Note: the PDK is modified. The flow below ran on IHP SG13G2 with a modified .lib file, in which the cells' delays, pin capacitances and power were randomly rescaled. The results are therefore not those of the original IHP SG13G2. The other PDK files (.lef, .gds, wire RC) are unchanged.

### config.mk
export PLATFORM = ihp-sg13g2
export DESIGN_NAME = core_ctrl_flat
export DESIGN_NICKNAME = d
export VERILOG_FILES = /design/src/rtl/core_ctrl_if.sv /design/src/rtl/core_ctrl.sv /design/src/flat_wrapper.sv
export SDC_FILE = /design/constraint.sdc
export NUM_CORES = 1
export LEC_CHECK = 0
export ABC_AREA = 1
export BUFFER_PORTS_ARGS = -buffer_cell sg13g2_buf_2
export CAP_MARGIN = 25
export CORE_MARGIN = 24
export CORE_UTILIZATION = 40
export CTS_BUF_LIST = sg13g2_buf_8
export DETAILED_ROUTE_END_ITERATION = 12
export LIB_FILES = /design/modified/sg13g2_stdcell_typ_1p20V_25C.lib
export PLACE_DENSITY = 0.66
export SLEW_MARGIN = 5
export SYNTH_ARGS = -nofsm -noshare
export SYNTH_HDL_FRONTEND = slang
export SYNTH_SLANG_ARGS = --single-unit
### constraint.sdc
create_clock -name clk -period 3.53 [get_ports clk]
set_input_delay 0.353 -clock clk [delete_from_list [all_inputs] [get_ports clk]]
set_output_delay 0.353 -clock clk [all_outputs]
set_load 0.005 [all_outputs]
### src/rtl/core_ctrl_if.sv
// Signal bundle between the core controller and its datapath (PC, register file, ALU, imem).
// The master side is the controller; the slave side is the datapath/environment.
interface core_ctrl_if;
   logic        start;
   logic        pause;
   logic [7:0]  instruction;
   logic [7:0]  alu_out;

   logic [7:0]  ir;
   logic        pc_en;
   logic        branch_taken;
   logic [3:0]  branch_target;
   logic [1:0]  rf_ra1;
   logic [1:0]  rf_ra2;
   logic        rf_we;
   logic [1:0]  rf_wa;
   logic [7:0]  rf_wd;
   logic        zero_flag;
   logic        busy;
   logic        halted;
   logic [2:0]  state;
   logic [7:0]  instr_count;
   logic [15:0] cycle_count;

   modport master (
      input  start, pause, instruction, alu_out,
      output ir, pc_en, branch_taken, branch_target, rf_ra1, rf_ra2,
             rf_we, rf_wa, rf_wd, zero_flag, busy, halted, state,
             instr_count, cycle_count
   );

   modport slave (
      output start, pause, instruction, alu_out,
      input  ir, pc_en, branch_taken, branch_target, rf_ra1, rf_ra2,
             rf_we, rf_wa, rf_wd, zero_flag, busy, halted, state,
             instr_count, cycle_count
   );
endinterface

### src/rtl/core_ctrl.sv
// Multi-cycle control FSM for a tiny 8-bit core: fetch, decode, execute, write-back,
// with JMP/BRZ/HALT resolved in decode, a pause freeze and saturating perf counters.
module core_ctrl (
   input  logic        clk,
   input  logic        rst_n,
   core_ctrl_if.master bus
);

   typedef enum logic [2:0] {
      S_IDLE   = 3'd0,
      S_FETCH  = 3'd1,
      S_DECODE = 3'd2,
      S_EXEC   = 3'd3,
      S_WB     = 3'd4,
      S_HALTED = 3'd5,
      S_RSV6   = 3'd6,
      S_RSV7   = 3'd7
   } state_t;

   localparam logic [3:0] OP_JMP  = 4'hD;
   localparam logic [3:0] OP_BRZ  = 4'hE;
   localparam logic [3:0] OP_HALT = 4'hF;

   state_t      r_state;
   state_t      w_next_state;
   logic [7:0]  r_ir;
   logic [7:0]  r_result;
   logic        r_zero_flag;
   logic [7:0]  r_instr_count;
   logic [15:0] r_cycle_count;

   logic [3:0]  w_opcode;
   logic        w_busy;
   logic        w_pc_en;
   logic        w_branch_taken;
   logic        w_rf_we;
   logic        w_retire;

   assign w_opcode = r_ir[7:4];
   assign w_busy   = (r_state == S_FETCH) || (r_state == S_DECODE) ||
                     (r_state == S_EXEC)  || (r_state == S_WB);

   always_ff @(posedge clk or negedge rst_n) begin
      // NOTE: sequential state uses non-blocking assignments so all flops update together.
      if (!rst_n) r_state <= S_IDLE;
      else        r_state <= w_next_state;
   end

   // Strobes are pure decodes of state/ir gated by pause, so a frozen cycle never fires them.
   always_comb begin
      // NOTE: every output gets a default first, so no path can infer a latch.
      w_next_state   = r_state;
      w_pc_en        = 1'b0;
      w_branch_taken = 1'b0;
      w_rf_we        = 1'b0;
      w_retire       = 1'b0;
      case (r_state)
         S_IDLE: begin
            if (!bus.pause && bus.start) w_next_state = S_FETCH;
         end
         S_FETCH: begin
            if (!bus.pause) w_next_state = S_DECODE;
         end
         S_DECODE: begin
            if (!bus.pause) begin
               case (w_opcode)
                  OP_HALT: begin
                     w_retire     = 1'b1;
                     w_next_state = S_HALTED;
                  end
                  OP_JMP: begin
                     w_pc_en        = 1'b1;
                     w_branch_taken = 1'b1;
                     w_retire       = 1'b1;
                     w_next_state   = S_FETCH;
                  end
                  OP_BRZ: begin
                     w_pc_en        = 1'b1;
                     w_branch_taken = r_zero_flag;
                     w_retire       = 1'b1;
                     w_next_state   = S_FETCH;
                  end
                  default: w_next_state = S_EXEC;
               endcase
            end
         end
         S_EXEC: begin
            if (!bus.pause) w_next_state = S_WB;
         end
         S_WB: begin
            if (!bus.pause) begin
               w_rf_we      = 1'b1;
               w_pc_en      = 1'b1;
               w_retire     = 1'b1;
               w_next_state = S_FETCH;
            end
         end
         S_HALTED: w_next_state = S_HALTED;
         default:  w_next_state = S_IDLE;
      endcase
   end

   always_ff @(posedge clk or negedge rst_n) begin
      if (!rst_n) begin
         r_ir          <= 8'h00;
         r_result      <= 8'h00;
         r_zero_flag   <= 1'b0;
         r_instr_count <= 8'h00;
         r_cycle_count <= 16'h0000;
      end else begin
         if (r_state == S_FETCH && !bus.pause) r_ir <= bus.instruction;
         if (r_state == S_EXEC && !bus.pause) begin
            r_result    <= bus.alu_out;
            r_zero_flag <= (bus.alu_out == 8'h00);
         end
         if (w_retire && r_instr_count != 8'hFF) r_instr_count <= r_instr_count + 8'd1;
         // Busy cycles count through pause as well; both counters stick at all-ones.
         if (w_busy && r_cycle_count != 16'hFFFF) r_cycle_count <= r_cycle_count + 16'd1;
      end
   end

   assign bus.ir            = r_ir;
   assign bus.pc_en         = w_pc_en;
   assign bus.branch_taken  = w_branch_taken;
   assign bus.branch_target = r_ir[3:0];
   assign bus.rf_ra1        = r_ir[1:0];
   assign bus.rf_ra2        = r_ir[3:2];
   assign bus.rf_we         = w_rf_we;
   assign bus.rf_wa         = r_ir[3:2];
   assign bus.rf_wd         = r_result;
   assign bus.zero_flag     = r_zero_flag;
   assign bus.busy          = w_busy;
   assign bus.halted        = (r_state == S_HALTED);
   assign bus.state         = r_state;
   assign bus.instr_count   = r_instr_count;
   assign bus.cycle_count   = r_cycle_count;

endmodule

### src/flat_wrapper.sv
// flat-port wrapper written by rule: the top's interface ports become plain ports
module core_ctrl_flat 
  (clk, rst_n, bus_start, bus_pause, bus_instruction, bus_alu_out, bus_ir, bus_pc_en, bus_branch_taken, bus_branch_target, bus_rf_ra1, bus_rf_ra2, bus_rf_we, bus_rf_wa, bus_rf_wd, bus_zero_flag, bus_busy, bus_halted, bus_state, bus_instr_count, bus_cycle_count);
  core_ctrl_if bus_i ();
  input  logic clk;
  input  logic rst_n;
  input wire logic [$bits(bus_i.start)-1:0] bus_start;
  input wire logic [$bits(bus_i.pause)-1:0] bus_pause;
  input wire logic [$bits(bus_i.instruction)-1:0] bus_instruction;
  input wire logic [$bits(bus_i.alu_out)-1:0] bus_alu_out;
  output wire logic [$bits(bus_i.ir)-1:0] bus_ir;
  output wire logic [$bits(bus_i.pc_en)-1:0] bus_pc_en;
  output wire logic [$bits(bus_i.branch_taken)-1:0] bus_branch_taken;
  output wire logic [$bits(bus_i.branch_target)-1:0] bus_branch_target;
  output wire logic [$bits(bus_i.rf_ra1)-1:0] bus_rf_ra1;
  output wire logic [$bits(bus_i.rf_ra2)-1:0] bus_rf_ra2;
  output wire logic [$bits(bus_i.rf_we)-1:0] bus_rf_we;
  output wire logic [$bits(bus_i.rf_wa)-1:0] bus_rf_wa;
  output wire logic [$bits(bus_i.rf_wd)-1:0] bus_rf_wd;
  output wire logic [$bits(bus_i.zero_flag)-1:0] bus_zero_flag;
  output wire logic [$bits(bus_i.busy)-1:0] bus_busy;
  output wire logic [$bits(bus_i.halted)-1:0] bus_halted;
  output wire logic [$bits(bus_i.state)-1:0] bus_state;
  output wire logic [$bits(bus_i.instr_count)-1:0] bus_instr_count;
  output wire logic [$bits(bus_i.cycle_count)-1:0] bus_cycle_count;
  assign bus_i.start = bus_start;
  assign bus_i.pause = bus_pause;
  assign bus_i.instruction = bus_instruction;
  assign bus_i.alu_out = bus_alu_out;
  assign bus_ir = bus_i.ir;
  assign bus_pc_en = bus_i.pc_en;
  assign bus_branch_taken = bus_i.branch_taken;
  assign bus_branch_target = bus_i.branch_target;
  assign bus_rf_ra1 = bus_i.rf_ra1;
  assign bus_rf_ra2 = bus_i.rf_ra2;
  assign bus_rf_we = bus_i.rf_we;
  assign bus_rf_wa = bus_i.rf_wa;
  assign bus_rf_wd = bus_i.rf_wd;
  assign bus_zero_flag = bus_i.zero_flag;
  assign bus_busy = bus_i.busy;
  assign bus_halted = bus_i.halted;
  assign bus_state = bus_i.state;
  assign bus_instr_count = bus_i.instr_count;
  assign bus_cycle_count = bus_i.cycle_count;
  core_ctrl u_core (.clk(clk), .rst_n(rst_n), .bus(bus_i));
endmodule
### ihp-sg13g2_excerpts/config.mk
# Excerpt of ihp-sg13g2/config.mk
# A value set with ?= is a default, which the design's own settings replace.
export DONT_USE_CELLS += \
sg13g2_lgcp_1 \
sg13g2_sighold \
sg13g2_slgcp_1 \
sg13g2_dfrbp_2
export CORE_MARGIN ?= 17.5
export PLACE_DENSITY ?= 0.65
export MIN_ROUTING_LAYER    ?= Metal2
export MAX_ROUTING_LAYER    ?= Metal5
### ihp-sg13g2_excerpts/tech.lef
# Excerpt of ihp-sg13g2/lef/sg13g2_tech.lef
LAYER Metal2
  TYPE ROUTING ;
  DIRECTION VERTICAL ;
  PITCH 0.48 ;
  WIDTH 0.20 ;
END Metal2
LAYER Metal3
  TYPE ROUTING ;
  DIRECTION HORIZONTAL ;
  PITCH 0.42 ;
  WIDTH 0.20 ;
END Metal3
LAYER Metal4
  TYPE ROUTING ;
  DIRECTION VERTICAL ;
  PITCH 0.48 ;
  WIDTH 0.20 ;
END Metal4
LAYER Metal5
  TYPE ROUTING ;
  DIRECTION HORIZONTAL ;
  PITCH 0.42 ;
  WIDTH 0.20 ;
END Metal5
# Excerpt of ihp-sg13g2/lef/sg13g2_stdcell.lef
SITE CoreSite
  CLASS CORE ;
  SIZE 0.48 BY 3.78 ;
END CoreSite
### ihp-sg13g2_excerpts/setRC.tcl
# Excerpt of ihp-sg13g2/setRC.tcl
# kohm/um and pF/um, for estimates until the routed wires are extracted.
set_layer_rc -layer Metal2 -resistance 2.53519E-03 -capacitance 1.69121E-04
set_layer_rc -layer Metal3 -resistance 1.54329E-03 -capacitance 1.82832E-04
set_layer_rc -layer Metal4 -resistance 6.31424E-04 -capacitance 1.66454E-04
set_layer_rc -layer Metal5 -resistance 6.84051E-04 -capacitance 8.57431E-05
set_wire_rc -signal -resistance 2.07259E-03 -capacitance 1.73072E-04
set_wire_rc -clock -resistance 2.48603E-03 -capacitance 1.44812E-04
### ihp-sg13g2_excerpts/modified/cells.lib
/* Modified .lib (not the original IHP SG13G2 values) */
/* Excerpt of the modified library that the flow read. It holds, for a selection of cell families,
   the type with the most total area after synthesis (run 1). Some cells of the worst setup path
   after layout (run 1) are included. Some of that path's arcs have their delay table, with only the
   index points near the path's slews and loads. Where several tables fit an arc's edges, the
   slowest sets its delay; tables that set no delay on this path are left out. Further tables are
   examples, with their first few index points only. Everything else is left out. */
/* /design/modified/sg13g2_stdcell_typ_1p20V_25C.lib (modified) */
library (sg13g2_stdcell_typ_1p20V_25C) {
  delay_model : table_lookup;
  capacitive_load_unit (1,pf);
  leakage_power_unit : "1pW";
  time_unit : "1ns";
  voltage_unit : "1V";
  nom_voltage : 1.2;
  power_lut_template (POWER_7x7ds1) {
    variable_1 : input_transition_time;
    variable_2 : total_output_net_capacitance;
  }
  lu_table_template (TIMING_DELAY_7x7ds1) {
    variable_1 : input_net_transition;
    variable_2 : total_output_net_capacitance;
  }
  power_lut_template (passive_POWER_7x1ds1) {
    variable_1 : input_transition_time;
  }
  cell (sg13g2_a21oi_1) {
    area : 9.072;
    cell_leakage_power : 273.6;
    pin (Y) {
      direction : "output";
      function : "!((A1*A2)+B1)";
      max_capacitance : 0.3;
      timing () {
        related_pin : "B1";
        timing_sense : negative_unate;
        timing_type : combinational;
        when : "(A1 * !A2)";
        cell_rise (TIMING_DELAY_7x7ds1) {
          index_1 ("0.0186, 0.0966");
          index_2 ("0.001, 0.0234");
          values ( \
            "0.0477919, 0.192113", \
            "0.0771921, 0.230169" \
          );
        }
      }
    }
    pin (A1) {
      direction : "input";
      capacitance : 0.00325503;
      rise_capacitance : 0.00322479;
      fall_capacitance : 0.00328527;
    }
    pin (A2) {
      direction : "input";
      capacitance : 0.00329345;
      rise_capacitance : 0.00334349;
      fall_capacitance : 0.00324341;
    }
    pin (B1) {
      direction : "input";
      capacitance : 0.00310855;
      rise_capacitance : 0.0031847;
      fall_capacitance : 0.00303241;
    }
  }
  cell (sg13g2_and3_1) {
    area : 12.7008;
    cell_leakage_power : 285.991;
    pin (X) {
      direction : "output";
      function : "(A*B*C)";
      max_capacitance : 0.3;
      timing () {
        related_pin : "A";
        timing_sense : positive_unate;
        timing_type : combinational;
        cell_rise (TIMING_DELAY_7x7ds1) {
          index_1 ("0.0186, 0.0966, 0.174");
          index_2 ("0.001, 0.0234, 0.039");
          values ( \
            "0.0647283, 0.119166, 0.150819", \
            "0.087624, 0.142429, 0.17429", \
            "0.104291, 0.160201, 0.192078" \
          );
        }
      }
    }
    pin (A) {
      direction : "input";
      capacitance : 0.00332179;
      rise_capacitance : 0.00331247;
      fall_capacitance : 0.00333111;
    }
    pin (B) {
      direction : "input";
      capacitance : 0.00329388;
      rise_capacitance : 0.00334905;
      fall_capacitance : 0.0032387;
    }
    pin (C) {
      direction : "input";
      capacitance : 0.00330445;
      rise_capacitance : 0.00337536;
      fall_capacitance : 0.00323354;
    }
  }
  cell (sg13g2_buf_1) {
    area : 7.2576;
    cell_leakage_power : 214.015;
    pin (X) {
      direction : "output";
      function : "A";
      max_capacitance : 0.3;
    }
    pin (A) {
      direction : "input";
      capacitance : 0.00305558;
      rise_capacitance : 0.00309519;
      fall_capacitance : 0.00301597;
    }
  }
  cell (sg13g2_buf_2) {
    area : 9.072;
    pin (X) {
      direction : "output";
      function : "A";
      max_capacitance : 0.6;
      timing () {
        related_pin : "A";
        timing_sense : positive_unate;
        timing_type : combinational;
        cell_rise (TIMING_DELAY_7x7ds1) {
          index_1 ("0.0186, 0.0966, 0.174");
          index_2 ("0.001, 0.0468");
          values ( \
            "0.0684033, 0.153966", \
            "0.11408, 0.200962", \
            "0.143634, 0.232323" \
          );
        }
      }
    }
    pin (A) {
      direction : "input";
      capacitance : 0.003536;
      rise_capacitance : 0.00359505;
      fall_capacitance : 0.00347695;
    }
  }
  cell (sg13g2_dfrbpq_1) {
    area : 48.9888;
    cell_leakage_power : 1225.24;
    pin (Q) {
      direction : "output";
      function : "IQ";
      max_capacitance : 0.3;
      timing () {
        related_pin : "CLK";
        timing_sense : non_unate;
        timing_type : rising_edge;
        cell_rise (TIMING_DELAY_7x7ds1) {
          index_1 ("0.0186, 0.0966");
          index_2 ("0.001, 0.0234, 0.039, 0.0648");
          values ( \
            "0.167254, 0.237065, 0.283413, 0.360314", \
            "0.207455, 0.277881, 0.324353, 0.400871" \
          );
        }
      }
    }
    pin (CLK) {
      direction : "input";
      capacitance : 0.00268659;
      rise_capacitance : 0.00288027;
      fall_capacitance : 0.00246063;
      internal_power () {
        rise_power (passive_POWER_7x1ds1) {
          index_1 ("0.0186, 0.0966, 0.174");
          values ( \
            "0.0115991, 0.0111935, 0.0112212" \
          );
        }
      }
    }
    pin (D) {
      direction : "input";
      capacitance : 0.00137703;
      rise_capacitance : 0.00136724;
      fall_capacitance : 0.00138683;
    }
    pin (RESET_B) {
      direction : "input";
      capacitance : 0.00493406;
      rise_capacitance : 0.00494369;
      fall_capacitance : 0.00492603;
    }
    ff (IQ,IQN) {
      clear : "RESET_B'";
      clocked_on : "CLK";
      next_state : "D";
    }
  }
  cell (sg13g2_inv_1) {
    area : 5.4432;
    cell_leakage_power : 146.797;
    pin (Y) {
      direction : "output";
      function : "!(A)";
      max_capacitance : 0.3;
      timing () {
        related_pin : "A";
        timing_sense : negative_unate;
        timing_type : combinational;
        cell_fall (TIMING_DELAY_7x7ds1) {
          index_1 ("0.0966, 0.174");
          index_2 ("0.001, 0.0234, 0.039");
          values ( \
            "0.0361126, 0.107244, 0.141489", \
            "0.0458702, 0.138224, 0.178517" \
          );
        }
      }
    }
    pin (A) {
      direction : "input";
      capacitance : 0.00329757;
      rise_capacitance : 0.00335708;
      fall_capacitance : 0.00323807;
    }
  }
  cell (sg13g2_mux2_1) {
    area : 18.144;
    cell_leakage_power : 527.165;
    pin (X) {
      direction : "output";
      function : "(!S*A0)+(S*A1)";
      max_capacitance : 0.3;
      timing () {
        related_pin : "A0";
        timing_sense : positive_unate;
        timing_type : combinational;
        cell_rise (TIMING_DELAY_7x7ds1) {
          index_1 ("0.0186, 0.0966, 0.174");
          index_2 ("0.001, 0.0234");
          values ( \
            "0.0590995, 0.111927", \
            "0.0856657, 0.138743", \
            "0.103744, 0.157489" \
          );
        }
      }
      internal_power () {
        related_pin : "S";
        rise_power (POWER_7x7ds1) {
          index_1 ("0.0186, 0.0966, 0.174");
          index_2 ("0.001, 0.0234");
          values ( \
            "0.0126167, 0.0131457", \
            "0.0124897, 0.012992", \
            "0.0124464, 0.0128502" \
          );
        }
      }
    }
    pin (A0) {
      direction : "input";
      capacitance : 0.00369813;
      rise_capacitance : 0.0037546;
      fall_capacitance : 0.00364165;
    }
    pin (A1) {
      direction : "input";
      capacitance : 0.00383653;
      rise_capacitance : 0.00389278;
      fall_capacitance : 0.00378029;
    }
    pin (S) {
      direction : "input";
      capacitance : 0.00671691;
      rise_capacitance : 0.00677846;
      fall_capacitance : 0.00665536;
    }
  }
  cell (sg13g2_nand2_1) {
    area : 7.2576;
    cell_leakage_power : 120.243;
    pin (Y) {
      direction : "output";
      function : "!(A*B)";
      max_capacitance : 0.3;
      timing () {
        related_pin : "A";
        timing_sense : negative_unate;
        timing_type : combinational;
        cell_fall (TIMING_DELAY_7x7ds1) {
          index_1 ("0.174, 0.3294");
          index_2 ("0.001, 0.0234");
          values ( \
            "0.0684036, 0.209246", \
            "0.0866674, 0.267441" \
          );
        }
      }
    }
    pin (A) {
      direction : "input";
      capacitance : 0.00389601;
      rise_capacitance : 0.00395231;
      fall_capacitance : 0.0038397;
    }
    pin (B) {
      direction : "input";
      capacitance : 0.00402046;
      rise_capacitance : 0.00417964;
      fall_capacitance : 0.00386127;
    }
  }
  cell (sg13g2_nor2_1) {
    area : 7.2576;
    cell_leakage_power : 137.653;
    pin (Y) {
      direction : "output";
      function : "!(A+B)";
      max_capacitance : 0.3;
      timing () {
        related_pin : "B";
        timing_sense : negative_unate;
        timing_type : combinational;
        cell_rise (TIMING_DELAY_7x7ds1) {
          index_1 ("0.0186, 0.0966, 0.174");
          index_2 ("0.001, 0.0234, 0.039");
          values ( \
            "0.0343804, 0.162847, 0.250238", \
            "0.0565688, 0.197092, 0.28458", \
            "0.068554, 0.229356, 0.318091" \
          );
        }
      }
    }
    pin (A) {
      direction : "input";
      capacitance : 0.003588;
      rise_capacitance : 0.00355437;
      fall_capacitance : 0.00362163;
    }
    pin (B) {
      direction : "input";
      capacitance : 0.00344449;
      rise_capacitance : 0.00353147;
      fall_capacitance : 0.0033575;
    }
  }
  cell (sg13g2_o21ai_1) {
    area : 9.072;
    cell_leakage_power : 326.731;
    pin (Y) {
      direction : "output";
      function : "!((A1+A2)*B1)";
      max_capacitance : 0.3;
      timing () {
        related_pin : "B1";
        timing_sense : negative_unate;
        timing_type : combinational;
        when : "(!A1 * A2)";
        cell_fall (TIMING_DELAY_7x7ds1) {
          index_1 ("0.0966, 0.174, 0.3294");
          index_2 ("0.001, 0.0234");
          values ( \
            "0.0343835, 0.110486", \
            "0.0417789, 0.133101", \
            "0.0512406, 0.167973" \
          );
        }
      }
      internal_power () {
        related_pin : "B1";
        rise_power (POWER_7x7ds1) {
          index_1 ("0.0186, 0.0966");
          index_2 ("0.001, 0.0234");
          values ( \
            "0.00300348, 0.00391429", \
            "0.00273149, 0.00349569" \
          );
        }
      }
    }
    pin (A1) {
      direction : "input";
      capacitance : 0.00333783;
      rise_capacitance : 0.00342954;
      fall_capacitance : 0.00324613;
    }
    pin (A2) {
      direction : "input";
      capacitance : 0.00330719;
      rise_capacitance : 0.00349226;
      fall_capacitance : 0.00312212;
    }
    pin (B1) {
      direction : "input";
      capacitance : 0.00317753;
      rise_capacitance : 0.00326662;
      fall_capacitance : 0.00308844;
    }
  }
  cell (sg13g2_or2_2) {
    area : 10.8864;
    cell_leakage_power : 228.642;
    pin (X) {
      direction : "output";
      function : "(A+B)";
      max_capacitance : 0.6;
      timing () {
        related_pin : "A";
        timing_sense : positive_unate;
        timing_type : combinational;
        cell_rise (TIMING_DELAY_7x7ds1) {
          index_1 ("0.0186, 0.0966");
          index_2 ("0.001, 0.0468");
          values ( \
            "0.0592539, 0.122986", \
            "0.0962286, 0.160645" \
          );
        }
      }
    }
    pin (A) {
      direction : "input";
      capacitance : 0.00240697;
      rise_capacitance : 0.00239548;
      fall_capacitance : 0.00241846;
    }
    pin (B) {
      direction : "input";
      capacitance : 0.00223796;
      rise_capacitance : 0.00228931;
      fall_capacitance : 0.0021866;
    }
  }
  cell (sg13g2_xnor2_1) {
    area : 14.5152;
    cell_leakage_power : 514.185;
    pin (Y) {
      direction : "output";
      function : "!(A^B)";
      max_capacitance : 0.3;
      timing () {
        related_pin : "A";
        timing_sense : non_unate;
        timing_type : combinational;
        cell_rise (TIMING_DELAY_7x7ds1) {
          index_1 ("0.0186, 0.0966, 0.174");
          index_2 ("0.001, 0.0234, 0.039");
          values ( \
            "0.0402531, 0.137947, 0.204497", \
            "0.060634, 0.161751, 0.22857", \
            "0.0732949, 0.182312, 0.249708" \
          );
        }
      }
    }
    pin (A) {
      direction : "input";
      capacitance : 0.00730833;
      rise_capacitance : 0.00735147;
      fall_capacitance : 0.00726518;
    }
    pin (B) {
      direction : "input";
      capacitance : 0.0066148;
      rise_capacitance : 0.00664249;
      fall_capacitance : 0.00658711;
    }
  }
}
# results with the modified .lib
-- Yosys cells after proc, flatten, opt, wreduce, memory -nomap -nowiden
Index checks and enable logic that the tools add are counted.
- memories: 0
- ROM bits: 0
- logic and storage cells: 55
- bits in latches: 0
- memory bits (writable): 0
- register bits after elaboration: 44
- input port bits: 20
- output and inout port bits: 59
- add/sub/neg operators: 2
- reductions and logical operators: 14
- multipliers: 0
- muxes and demuxes: 18
- order comparisons: 0
- bitwise operators: 0
- equality and inequality tests: 15
- div/mod/pow operators: 0
- shift operators: 0
- operator list (operator ; number):
    one-hot mux 3 bit (6 select lines) ; 1
    adder 16 x 1 -> 16 bit (second input constant) ; 1
    inequality test 16 bit (second input constant) ; 1
    two-way mux 3 bit ; 5
    equality test 4 bit (second input constant) ; 3
    adder 8 x 1 -> 8 bit (second input constant) ; 1
    logical NOT 8 bit ; 1
    two-way mux 1 bit ; 8
    inequality test 2 bit (second input constant) ; 4
    inequality test 8 bit (second input constant) ; 1
    equality test 3 x 2 -> 1 bit (second input constant) ; 2
    equality test 3 bit (second input constant) ; 2
    one-hot mux 1 bit (2 select lines) ; 3
    one-hot mux 3 bit (2 select lines) ; 1
    logical AND 1 bit ; 5
    AND reduction 5 bit ; 1
    equality test 3 x 1 -> 1 bit (second input constant) ; 1
    logical NOT 3 bit ; 1
    logical OR 1 bit ; 3
    OR reduction 3 bit ; 1
    inequality test 2 x 1 -> 1 bit (second input constant) ; 1
    OR reduction 2 bit ; 1
    logical NOT 1 bit ; 1

-- Longest topological paths before layout
Gate-level depths: netlist (run 1).
- depth after elaboration: 6
- mapped depth: 11

-- Worst setup path before layout (run 1)
Ideal clock, no wire load.
- path kind: register to register
- from: register u_core.r_cycle_count[0], in the netlist u_core.bus.cycle_count[0]
- to: register u_core.r_cycle_count[13], in the netlist u_core.bus.cycle_count[13]
- stages on the path, launching flop included: 12
- arrival: 1.244 ns
- slack: 2.157 ns
- data required time: 3.401 ns
- setup time: 0.129 ns
- path through: dfrbpq_1 > and3_2 > and4_1 > and3_1 > and3_1 > and3_1 > nand3_1 > buf_4 > o21ai_1 > buf_4 > inv_2 > o21ai_1
- word-level cells in the longest chain between the ends: 2
- elaborated cells between the ends (all ways): 3
- RTL lines (what ; RTL line ; text):
    start: declaration ; core_ctrl.sv:30 ; logic [15:0] r_cycle_count;
    start signal: assignment ; core_ctrl.sv:118 ; if (w_busy && r_cycle_count != 16'hFFFF) r_cycle_count <= r_cycle_count + 16'd1;
    branches (longest 2 deep; another with adder 16 x 1 -> 16 bit) ; n/a ;
Several ways; the timed one is not identified.
A chain may end at the register's enable or synchronous reset.

-- Worst setup path after layout (run 1)
- from: register u_core.r_state[1], in the netlist u_core.bus.state[1]
- to: output port bus_branch_taken
- word-level cells in the longest chain between the ends: 2
- RTL lines (what ; RTL line ; text):
    start: declaration ; core_ctrl.sv:24 ; state_t r_state;
    start signal: assignment ; core_ctrl.sv:46 ; else r_state <= w_next_state;
    equality test 3 x 2 -> 1 bit ; core_ctrl.sv:57 ; case (r_state)
    two-way mux 1 bit ; core_ctrl.sv:57 ;
    end: declaration ; flat_wrapper.sv:13 ; output wire logic [$bits(bus_i.branch_taken)-1:0] bus_branch_taken;
Every way passes these cells.

-- Cells and area after synthesis (run 1), for the excerpt's cell types
- cells by type (cell type ; number ; area of all instances (µm²)):
    dfrbpq_1 ; 44 ; 2155.5
    o21ai_1 ; 35 ; 317.5
    mux2_1 ; 16 ; 290.3
    xnor2_1 ; 15 ; 217.7
    and3_1 ; 10 ; 127.0
    inv_1 ; 21 ; 114.3
    buf_1 ; 13 ; 94.3
    nand2_1 ; 13 ; 94.3
    a21oi_1 ; 8 ; 72.6
    nor2_1 ; 10 ; 72.6
    or2_2 ; 1 ; 10.9
    other types (14) ; 32 ; 328.4
    all cells ; 218 ; 3895.5

-- Slew, load and delay along the final worst setup path (run 1)
With extracted wires. A load is pins plus wire; the timer also models wire resistance, so a delay can differ from the table's value at that load.
- path kind: register to output
- clock arrival at the launching flip-flop: 0.2367 ns
- arcs (cell type ; timing arc ; transitions ; input wire delay (ns) ; slew at the input (ns) ; load capacitance (pF) ; arc delay (ns) ; arrival at the output (ns)):
    dfrbpq_1 ; CLK->Q ; rise->rise ; 0.0000 ; 0.0360 ; 0.0238 ; 0.2472 ; 0.4839
    inv_1 ; A->Y ; rise->fall ; 0.0003 ; 0.1097 ; 0.0184 ; 0.0956 ; 0.5797
    nor2_1 ; B->Y ; fall->rise ; 0.0002 ; 0.0754 ; 0.0263 ; 0.2038 ; 0.7837
    nand2_1 ; A->Y ; rise->fall ; 0.0002 ; 0.2222 ; 0.0079 ; 0.1212 ; 0.9051
    nor2_1 ; B->Y ; fall->rise ; 0.0000 ; 0.0909 ; 0.0097 ; 0.1092 ; 1.0144
    o21ai_1 ; B1->Y ; rise->fall ; 0.0001 ; 0.1012 ; 0.0089 ; 0.0619 ; 1.0764
    a21oi_1 ; B1->Y ; fall->rise ; 0.0001 ; 0.0492 ; 0.0073 ; 0.1008 ; 1.1772
    buf_2 ; A->X ; rise->rise ; 0.0001 ; 0.0947 ; 0.0077 ; 0.1256 ; 1.3030
- arrival: 1.3030 ns
- data required time: 3.1770 ns
- slack: 1.8740 ns

# results with the modified .lib
==> results of run 1 <==
## per-stage QoR
step	instance area (um^2)	worst slack, ns	cells	hold WS (ns)	util [%]
2_1_floorplan	3900	2.16	218	0.278	-
3_3_place_gp	4550	2.08	290	0.284	48.9
3_5_place_dp	4550	2.04	290	0.288	48.9
4_1_cts	4780	1.86	303	0.281	51.4
5_1_grt	4780	1.73	303	0.274	51.4
6_report	4780	1.87	303	0.297	51.4
## final cells by class
cell class | instances | area [um^2]
clock buffer | 9 | 212
multi-input combinational | 136 | 1490
fill | 553 | 4520
sequential | 44 | 2160
timing repair buffer | 87 | 773
inverter | 23 | 129
clock inverter | 4 | 21.8
## synthesized netlist by cell type
| library cell | count |
|---|---|
| xnor2_1 | 15 |
| o21ai_1 | 35 |
| nand3_1 | 5 |
| xor2_1 | 2 |
| or2_2 | 1 |
| nand3b_1 | 1 |
| nand4_1 | 1 |
| nor3_1 | 2 |
| and2_1 | 8 |
| nor2b_1 | 3 |
| nor4_1 | 2 |
| mux2_1 | 16 |
| and4_1 | 1 |
| buf_4 | 2 |
| dfrbpq_1 | 44 |
| inv_1 | 21 |
| and3_2 | 1 |
| or2_1 | 1 |
| nand2_1 | 13 |
| nor2_1 | 10 |
| buf_1 | 13 |
| and3_1 | 10 |
| a22oi_1 | 1 |
| a21oi_1 | 8 |
| inv_2 | 2 |
## layer usage
layer	global-route usage, %	routed length, um
Metal2	14.1	4390
Metal3	8.34	3640
Metal4	0	42
Metal5	0	0
## worst max-delay path, cell delays in order, from the launching register on
cell and delay (ns):
dfrbpq_1 0.25, inv_1 0.10, nor2_1 0.20, nand2_1 0.12
nor2_1 0.11, o21ai_1 0.06, a21oi_1 0.10, buf_2 0.13
## flip-flops by register name, summed over array words and instances (netlist names)
| signal | cells |
|---|---|
| u_core.bus.state | 3 |
| u_core.bus.ir | 8 |
| u_core.bus.instr_count | 8 |
| u_core.bus.cycle_count | 16 |
| u_core.bus.zero_flag | 1 |
| u_core.bus.rf_wd | 8 |
## logic make-up after synthesis
kind of cell / Yosys count
AND/OR/NAND/NOR: 59
AO/OA/AOI/OAI: 44
buffers and inverters: 38
multiplexers: 16
XOR/XNOR: 17
flip-flops: 44
## worst paths after layout
kind / from / to / slack [ns] / cells after the start
setup / recovery: u_core.bus.state[1] / bus_branch_taken / 1.87 / 7
hold / removal: bus_instruction[4] / u_core.bus.ir[4] / 0.30 / 2
setup reg to reg: u_core.bus.state[1] / u_core.bus.instr_count[5] / 2.00 / 10
hold reg to reg: u_core.bus.cycle_count[15] / u_core.bus.cycle_count[15] / 0.30 / 2
max in group asynchronous: rst_n / u_core.bus.ir[0] / 2.33 / 4
min in group asynchronous: rst_n / u_core.bus.cycle_count[0] / 0.35 / 1
## where the power goes
group	switching [mW]	internal, mW	total [mW]
combinational	0.233	0.283	0.516
sequential	0.108	0.941	1.05
clock	0.134	0.179	0.313
==> impl_results.md, run 1 <==
- Status: complete, no violations
- Final worst path period need: 1.66 ns
- Startpoint types: register
- Post-CTS Setup Repair Bufs: 0
- Vias: 1704
- Gate count of the mapped netlist: 218
- Vias/cell: 5.62
- Worst-path fanout max: 5
- Diode count: 0
- Net count after synthesis: 238
- Setup TNS: 0 ns
- Initial DRC Count: 80
- Slew margin rel.: 78.0%
- Mux share of post-synthesis cell area: 7.45%
- Final Skew: 0.00264 ns
- Max-fanout violation count: 0
- Unrepaired setup endpoints after global routing: no
- YS warnings: 1
- Crit path DAT: 1.30 ns
- Crit share post-route: 46.9%
- Crit path required time: 3.18 ns
- Initial antenna violation count: 0
- Largest family of logic cells by synthesized area: simple AND/OR/NAND/NOR gates
- Final Hold Viols: 0
- CTS Sinks: 44
- Clock transition at the registers of the reported paths: 0.04 ns
- Initial Util: 41.9%
- Clk buf depth: 2
- Final setup viols: 0
- Critical path class: reg2out
- Max Clock Freq: 0.604 GHz
- CTS tree: built
- Worst skew pair latency: 0.24 ns
- Area Overhead vs Synth: 22.7%
- Hold WC Path Type: in2reg
- Fin nets: 321
- Post-DP HPWL: 6.57 mm
- Total CTS buffers: 9
- Routed Antenna Nets: 0
- Y dimension of the die: 147 um
- Worst slew pin tran: 0.552 ns
- CTS Hold Buffers Added: 0
- GRT Util Overall: 5.43%
- Post-synthesis xor/xnor area fraction: 6.33%
- Synth unique cells: 25
- Pwr Total: 1.88 mW
- H-tree Lvls: 3
- Die ar.: 21500 um^2
- # DRC: 0
- Leading area contributor after synthesis: dfrbpq_1
- Static leakage: 747 nW
- VDD IR max: 5.53 mV
- Simple-Gate Fraction of Synth Area: 14.1%
- Port bufs: 78
- Largest net degree at the start of global routing: 9
- Synthesized area: 3900 um^2
- Share of cells above drive strength 1: 30.0%
- Tap cells: 0
- Synth top area cells: dfrbpq_1, o21ai_1, mux2_1, xnor2_1, and3_1
- Seq/Total Area, Yosys: 55.3%
- DR pass1 iterations: 4
- Most frequent cells in the layout: buf_2, dfrbpq_1, o21ai_1, inv_1, mux2_1
- Max-cap violations: 0
- Grt total ovfl: 0
- Die X: 147 um
- IO Count: 79
- Core area: 9300 um^2
- Wire length of the first global-routing pass: 12.7 mm
- Fin. max-slew vios: 0
- Commonest non-fill, non-tap cell in the layout: buf_2
- PD cells: 393 nW/um^2
- Vias in the first global route: 1906
- Routed length per instance: 26.6 um
- Gpl congestion: 0.569
- Final wirelength: 8.07 mm
- Syn Area/Cell: 17.9 um^2
- FP Rows: 25
- Compound-Gate Fraction of Synth Area: 10.3%
- Flops & latches, synth: 44
- Worst Setup End Kind: primary output
- Yosys top cell area share: 55.3%
- Resized cells post-CTS: 0
- Root buffer cell: buf_8
Note: power is estimated with default switching activity, not from simulation.
==> run 2: changes to the inputs <==
Settings changed: ABC_AREA 1 to 0, PLACE_DENSITY 0.66 to 0.69.
Clock period 3.53 ns to 1.3 ns, I/O delays scaled along.
# results with the modified .lib
==> run 2 against run 1 <==
  * Hold slack got worse by 0.22 ns
  * Count of clock-buffer cells in the layout did not move
  * Critical path depth decreased by 2
  * Die area shrank 3.9%
  * Core utilization rose by 2.7 points
  * Register-to-register slack worse by 1.9 ns
  * Synthesized area is 5.8% lower
  * Via count shrank 7.8%
==> impl_results.md, run 2 <==
- Initial Util: 42.3% (was 41.9%)
- Max Clock Freq: 0.830 GHz
- Worst hold endpoint: u_core.bus.ir[1] (was u_core.bus.ir[4])
- Die ar.: 20700 um^2 (was 21500 um^2)
- Synthesized area: 3670 um^2 (was 3900 um^2)
- Cell Int Power: 3.89 mW (was 1.40 mW)
- Gpl congestion: 0.555 (was 0.569)
- Final worst path period need: 1.21 ns
- Synth top area cells: dfrbpq_1, mux2_1, xnor2_1, nand4_1, a21oi_1 (was dfrbpq_1, o21ai_1, mux2_1, xnor2_1, and3_1)
- Routed Antenna Nets: 0 (unchanged)
- Final setup viols: 0 (unchanged)
- Number of fill cells in the layout: 472 (was 553)
- Initial antenna violation count: 0 (unchanged)
- Comb power frac: 27.8% (was 27.5%)
- Worst slew pin tran: 0.269 ns (was 0.552 ns)
- Slew margin rel.: 89.3% (was 78.0%)
- Diode count: 0 (unchanged)
- Clock network power share: 16.5% (was 16.7%)
- Pwr Total: 5.14 mW (was 1.88 mW)
- Reg2reg path depth: 5 (was 10)
- Wire length of the first global-routing pass: 11.3 mm (was 12.7 mm)
- Root buffer cell: buf_8 (unchanged)
- Final Skew: 0.00277 ns (was 0.00264 ns)
- Worst-path fanout max: 5 (unchanged)
- Most frequent cells in the layout: buf_2, dfrbpq_1, mux2_1, buf_1, nor2_1 (was buf_2, dfrbpq_1, o21ai_1, inv_1, mux2_1)
- Y dimension of the die: 144 um (was 147 um)
- Fin nets: 297 (was 321)
- Most instantiated cells after synthesis: dfrbpq_1, mux2_1, nor2_1, buf_1, xnor2_1 (was dfrbpq_1, o21ai_1, inv_1, mux2_1, xnor2_1)
- Crit path DAT: 1.32 ns (was 1.30 ns)
- Max-fanout violation count: 0 (unchanged)
- Worst r2r src: u_core.bus.cycle_count[3] (was u_core.bus.state[1])
- Seq/Total Area, Yosys: 58.8% (was 55.3%)
- Final core occ: 54.1% (was 51.4%)
- Area after DPL: 4450 um^2 (was 4550 um^2)
- Clk buf depth: 2 (unchanged)
- Crit share post-route: 92.7%
- YS warnings: 1 (unchanged)
- Post-route cell area: 4690 um^2 (was 4780 um^2)
- Commonest non-fill, non-tap cell in the layout: buf_2 (unchanged)
- Clock transition at the registers of the reported paths: 0.04 ns (about the same)
- Vias in the first global route: 1674 (was 1906)
- Startpoint types: register (unchanged)
- Core area: 8670 um^2 (was 9300 um^2)
- Critical path class: reg2reg (was reg2out)
- Leading area contributor after synthesis: dfrbpq_1 (unchanged)
- Pre-CTS setup slack: 0.0744 ns (was 2.04 ns)
- Share of cells above drive strength 1: 36.2% (was 30.0%)
- Reg2Reg Setup Slack: 0.09 ns (was 2.00 ns)
- Max-cap violations: 0 (unchanged)
- Total CTS buffers: 9 (unchanged)
- Sequential Power Share: 55.7% (was 55.8%)
- Primary FF master, synth: dfrbpq_1 (unchanged)
- Sw Pwr: 1.25 mW (was 0.475 mW)
- Fin. max-slew vios: 0 (unchanged)
- Initial DRC Count: 100 (was 80)
- CTS Hold Buffers Added: 0 (unchanged)
- Vias: 1571 (was 1704)
- Port bufs: 78 (unchanged)
- IO Count: 79 (unchanged)
- Worst skew pair latency: 0.24 ns (about the same)
- GRT Util Overall: 5.21% (was 5.43%)
- Area Overhead vs Synth: 27.8% (was 22.7%)
- Die X: 144 um (was 147 um)
- Hold path cells: 2 (unchanged)
- Sw frac: 24.3% (was 25.3%)
- Yosys top cell area share: 58.8% (was 55.3%)
- PD cells: 1100 nW/um^2 (was 393 nW/um^2)
- VDD IR max: 8.67 mV (was 5.53 mV)
- Status: complete, no violations (unchanged)
- Flops & latches, synth: 44 (unchanged)
- Static leakage: 679 nW (was 747 nW)
- FP Rows: 24 (was 25)
- Vias/cell: 5.63 (was 5.62)
- Final Hold Viols: 0 (unchanged)
- Syn Area/Cell: 20.3 um^2 (was 17.9 um^2)
- Synth unique cells: 27 (was 25)
- Largest net degree at the start of global routing: 9 (unchanged)
- Worst Setup End Kind: register (was primary output)
- Hold path start: bus_instruction[1] (was bus_instruction[4])
- CTS Sinks: 44 (unchanged)
- Unrepaired setup endpoints after global routing: no (unchanged)
- Post-DP HPWL: 6.22 mm (was 6.57 mm)
- Setup TNS: 0 ns (unchanged)
- Max FFs per register: 16 (unchanged)
- DR pass1 iterations: 5 (was 4)
- Slack of the critical path: 0.0949 ns (was 1.87 ns)
- Final wirelength: 7.63 mm (was 8.07 mm)
- Tap cells: 0 (unchanged)
- # DRC: 0 (unchanged)
- Net count after synthesis: 201 (was 238)
- Grt total ovfl: 0 (unchanged)
- Most common cell in the netlist: dfrbpq_1 (unchanged)
- CTS tree: built (unchanged)
- H-tree Lvls: 3 (unchanged)
- Routed length per instance: 27.3 um (was 26.6 um)
- Gate count of the mapped netlist: 181 (was 218)
- Reg2reg end: u_core.bus.cycle_count[12] (was u_core.bus.instr_count[5])
- Crit path required time: 1.41 ns (was 3.18 ns)
- Hold WC Path Type: in2reg (unchanged)
[run 2: changes by cell type after synthesis, sizes merged, moves of 4 or more]
cell    delta
nand3      +4
nand4      +8
o21ai     -31
inv       -18
nand2      -6
xnor2      -4
buf        -4
a21oi      +5
nand2b     +5
and3       -7
[run 2: worst max-delay path, stage by stage (launching register included)]
cell	delay, ns
dfrbpq_1	0.25
and2_1	0.10
nand4_1	0.21
nand3b_1	0.29
nor3_2	0.14
xor2_1	0.08
[run 2: how the worst max path moves through the flow]
stage                                          from                          to  slack (ns)  depth (start not counted)
after detailed placement        u_core.bus.state[2]  u_core.bus.cycle_count[13]        0.07                          5
after global routing      u_core.bus.cycle_count[3]  u_core.bus.cycle_count[12]       0.005                          5
after global placement          u_core.bus.state[2]  u_core.bus.cycle_count[13]        0.14                          5
final                     u_core.bus.cycle_count[3]  u_core.bus.cycle_count[12]        0.09                          5
after floorplan                 u_core.bus.state[1]   u_core.bus.instr_count[3]         0.1                          5
after CTS                 u_core.bus.cycle_count[1]  u_core.bus.cycle_count[13]        0.05                          5
[run 2: stage by stage]
stage	hold slack [ns]	std cells
after floorplan	0.234	181
after global placement	0.289	266
after detailed placement	0.296	266
after CTS	0.0647	279
after global routing	0.0541	279
final	0.0765	279
[run 2: cells by family after synthesis]
kind of cell	after synthesis	synth area share, %
xor gates and xnor gates	15	5.93
and+or+nand+nor	68	17.8
buffers and inverters	16	2.92
DFF	44	58.8
muxes	18	8.90
AOI/OAI and AO/OA	20	5.74
[run 2: power groups by stage]
stage	clock network [mW]	logic, mW	registers [mW]
final	0.845	1.43	2.86
after floorplan	0	0.756	2.87
after global placement	0	1.43	2.86
after global routing	0.918	1.56	2.92
after detailed placement	0	1.45	2.88
after CTS	0.861	1.46	2.86
[run 2: what timing repair did]
item	4_1_cts	5_1_grt
setup endpoints to repair	0	4
setup buffers	0	0
resized for setup	0	5
[run 2: area by class of cell]
type / count / area, um^2 / share of cell area, %
clock buffer: 9 / 212 / 4.53
clock inverter: 4 / 21.8 / 0.464
inverter: 5 / 27.2 / 0.580
multi-input combinational: 121 / 1410 / 30.0
sequential: 44 / 2160 / 46.1
timing repair buffer: 96 / 858 / 18.3
[run 2: layer usage]
layer | global-route usage (%) | wire length (um)
Metal5 | 0 | 0
Metal4 | 0 | 99
Metal3 | 8.08 | 3380
Metal2 | 13.4 | 4150
==> run 3: changes to the inputs <==
Settings changed: PLACE_DENSITY 0.69 to 0.67.
Clock period 1.3 ns to 1.4 ns, I/O delays scaled along.
# results with the modified .lib
==> run 3 against run 2 <==
  * Non-clock buffer count is 5 lower
  * Die area unchanged
  * Fmax shrank 0.95%
  * Critical path depth unchanged
  * Critical path type unchanged
  * Largest cell class unchanged
  * Largest power group unchanged
==> impl_results.md, run 3 (synthesized netlist as in run 2, its figures left out) <==
- Resized cells post-CTS: 0 (unchanged)
- Vias: 1524 (was 1571)
- Die X: 144 um (unchanged)
- Final worst path period need: 1.22 ns (was 1.21 ns)
- Port bufs: 78 (unchanged)
- FP Rows: 24 (unchanged)
- Initial antenna violation count: 0 (unchanged)
- Critical path class: reg2reg (unchanged)
- Grt total ovfl: 0 (unchanged)
- DR WL Metal3: 3.19 mm (was 3.38 mm)
- Reg2reg end: u_core.bus.cycle_count[12] (unchanged)
- Worst r2r src: u_core.bus.cycle_count[1] (was u_core.bus.cycle_count[3])
- Clock transition at the registers of the reported paths: 0.04 ns (about the same)
- Multi-input gate area: 1410 um^2 (unchanged)
- Reg2reg path depth: 5 (unchanged)
- Final Skew: 0.00385 ns (was 0.00277 ns)
- Top Layer Used: Metal4 (unchanged)
- Worst slew pin tran: 0.244 ns (was 0.269 ns)
- Placed Cells: 261 (was 266)
- Metal2 WL: 4.23 mm (was 4.15 mm)
- Total CTS buffers: 9 (unchanged)
- Worst skew pair latency: 0.24 ns (about the same)
- Commonest non-fill, non-tap cell in the layout: buf_2 (unchanged)
- Routed length per instance: 27.4 um (was 27.3 um)
- Slew margin rel.: 90.3% (was 89.3%)
- Status: complete, no violations (unchanged)
- FF+latch area: 2160 um^2 (about the same)
- Worst hold endpoint: u_core.bus.ir[1] (unchanged)
- Post-route cell area: 4640 um^2 (was 4690 um^2)
- CTS Hold Buffers Added: 0 (unchanged)
- Hold path start: bus_instruction[1] (unchanged)
- Worst-path fanout max: 4 (was 5)
- Y dimension of the die: 144 um (unchanged)
- Fin. max-slew vios: 0 (unchanged)
- Max FFs per register: 16 (unchanged)
- Pre-CTS setup slack: 0.201 ns (was 0.0744 ns)
- Worst Setup End Kind: register (unchanged)
- Gpl congestion: 0.535 (was 0.555)
- Worst hold slack: 0.0862 ns (was 0.0765 ns)
- Crit share post-route: 86.9% (was 92.7%)
- IO Count: 79 (unchanged)
- Final Hold Viols: 0 (unchanged)
- Root buffer cell: buf_8 (unchanged)
- Core area: 8670 um^2 (unchanged)
- Most frequent cells in the layout: buf_2, dfrbpq_1, mux2_1, nor2_1, xnor2_1 (was buf_2, dfrbpq_1, mux2_1, buf_1, nor2_1)
- Setup TNS: 0 ns (unchanged)
- Share of cells above drive strength 1: 35.8% (was 36.2%)
- Initial Util: 42.3% (unchanged)
- Initial DRC Count: 102 (was 100)
- GRT Util Overall: 5.19% (was 5.21%)
- Number of fill cells in the layout: 486 (was 472)
- Max Clock Freq: 0.822 GHz (was 0.830 GHz)
- Area after DPL: 4410 um^2 (was 4450 um^2)
- Hold path cells: 2 (unchanged)
- Post-DP HPWL: 6.03 mm (was 6.22 mm)
- H-tree Lvls: 3 (unchanged)
- Hold WC Path Type: in2reg (unchanged)
- Clk buf depth: 2 (unchanged)
- Startpoint types: register (unchanged)
- DR pass1 iterations: 4 (was 5)
- Metal4 WL: 84 um (was 99 um)
- Post-CTS Setup Repair Bufs: 0 (unchanged)
- Largest net degree at the start of global routing: 9 (unchanged)
- Vias in the first global route: 1635 (was 1674)
- Max-cap violations: 0 (unchanged)
- Max-fanout violation count: 0 (unchanged)
- Reg2Reg Setup Slack: 0.18 ns (was 0.09 ns)
- CTS tree: built (unchanged)
- Tap cells: 0 (unchanged)
- Static leakage: 683 nW (was 679 nW)
- Final core occ: 53.5% (was 54.1%)
- Wire length of the first global-routing pass: 11.3 mm (about the same)
- Fin nets: 292 (was 297)
- VDD IR max: 10.5 mV (was 8.67 mV)
- Layout Cells excl Fill: 274 (was 279)
- CTS Sinks: 44 (unchanged)
- Slack of the critical path: 0.183 ns (was 0.0949 ns)
- Unrepaired setup endpoints after global routing: no (unchanged)
- Vias/cell: 5.56 (was 5.63)
- Crit path required time: 1.51 ns (was 1.41 ns)
- # DRC: 0 (unchanged)
- Diode count: 0 (unchanged)
- Crit path DAT: 1.32 ns (about the same)
- Final setup viols: 0 (unchanged)
- Die ar.: 20700 um^2 (unchanged)
- Pwr Total: 4.73 mW (was 5.14 mW)
- Routed Antenna Nets: 0 (unchanged)
- Area Overhead vs Synth: 26.5% (was 27.8%)
- PD cells: 1020 nW/um^2 (was 1100 nW/um^2)
- Final wirelength: 7.51 mm (was 7.63 mm)
## run 3: changes by cell type in the layout (fill, tap and decap cells not counted), moves of 2 or more
cell      delta
dfrbpq_1     +4
dfrbpq_2     -4
buf_1        -7
buf_2        +2
## run 3: routing by layer
metal	vias to the layer above	GRT usage (%)
Metal1	846	-
Metal2	664	13.6
Metal3	14	7.81
Metal4	0	0
Metal5	-	0
## run 3: worst max path at each step
stage | end | start | slack (ns)
after global placement | u_core.bus.cycle_count[9] | u_core.bus.state[2] | 0.23
final | u_core.bus.cycle_count[12] | u_core.bus.cycle_count[1] | 0.18
after global routing | u_core.bus.instr_count[3] | u_core.bus.ir[4] | 0.09
after CTS | u_core.bus.cycle_count[12] | u_core.bus.cycle_count[0] | 0.19
after detailed placement | u_core.bus.instr_count[3] | u_core.bus.ir[4] | 0.20
after floorplan | u_core.bus.instr_count[3] | u_core.bus.state[1] | 0.20
## run 3: where the power goes
part,internal (mW),switching [mW],total [mW]
clock,0.452,0.338,0.790
sequential,2.39,0.270,2.66
combinational,0.742,0.542,1.28
## run 3: cell type report
type,instances,area share (%)
Sequential cell,44,46.5
Multi-Input combinational cell,121,30.3
Timing Repair Buffer,91,17.6
Clock buffer,9,4.58
Inverter,5,0.587
Clock inverter,4,0.469
## run 3: critical path: stages, from the launching register on
cell and delay [ns]:
dfrbpq_1 0.24, and3_1 0.14, nand4_1 0.20, nand3b_1 0.29, nor3_2 0.13, xor2_1 0.09
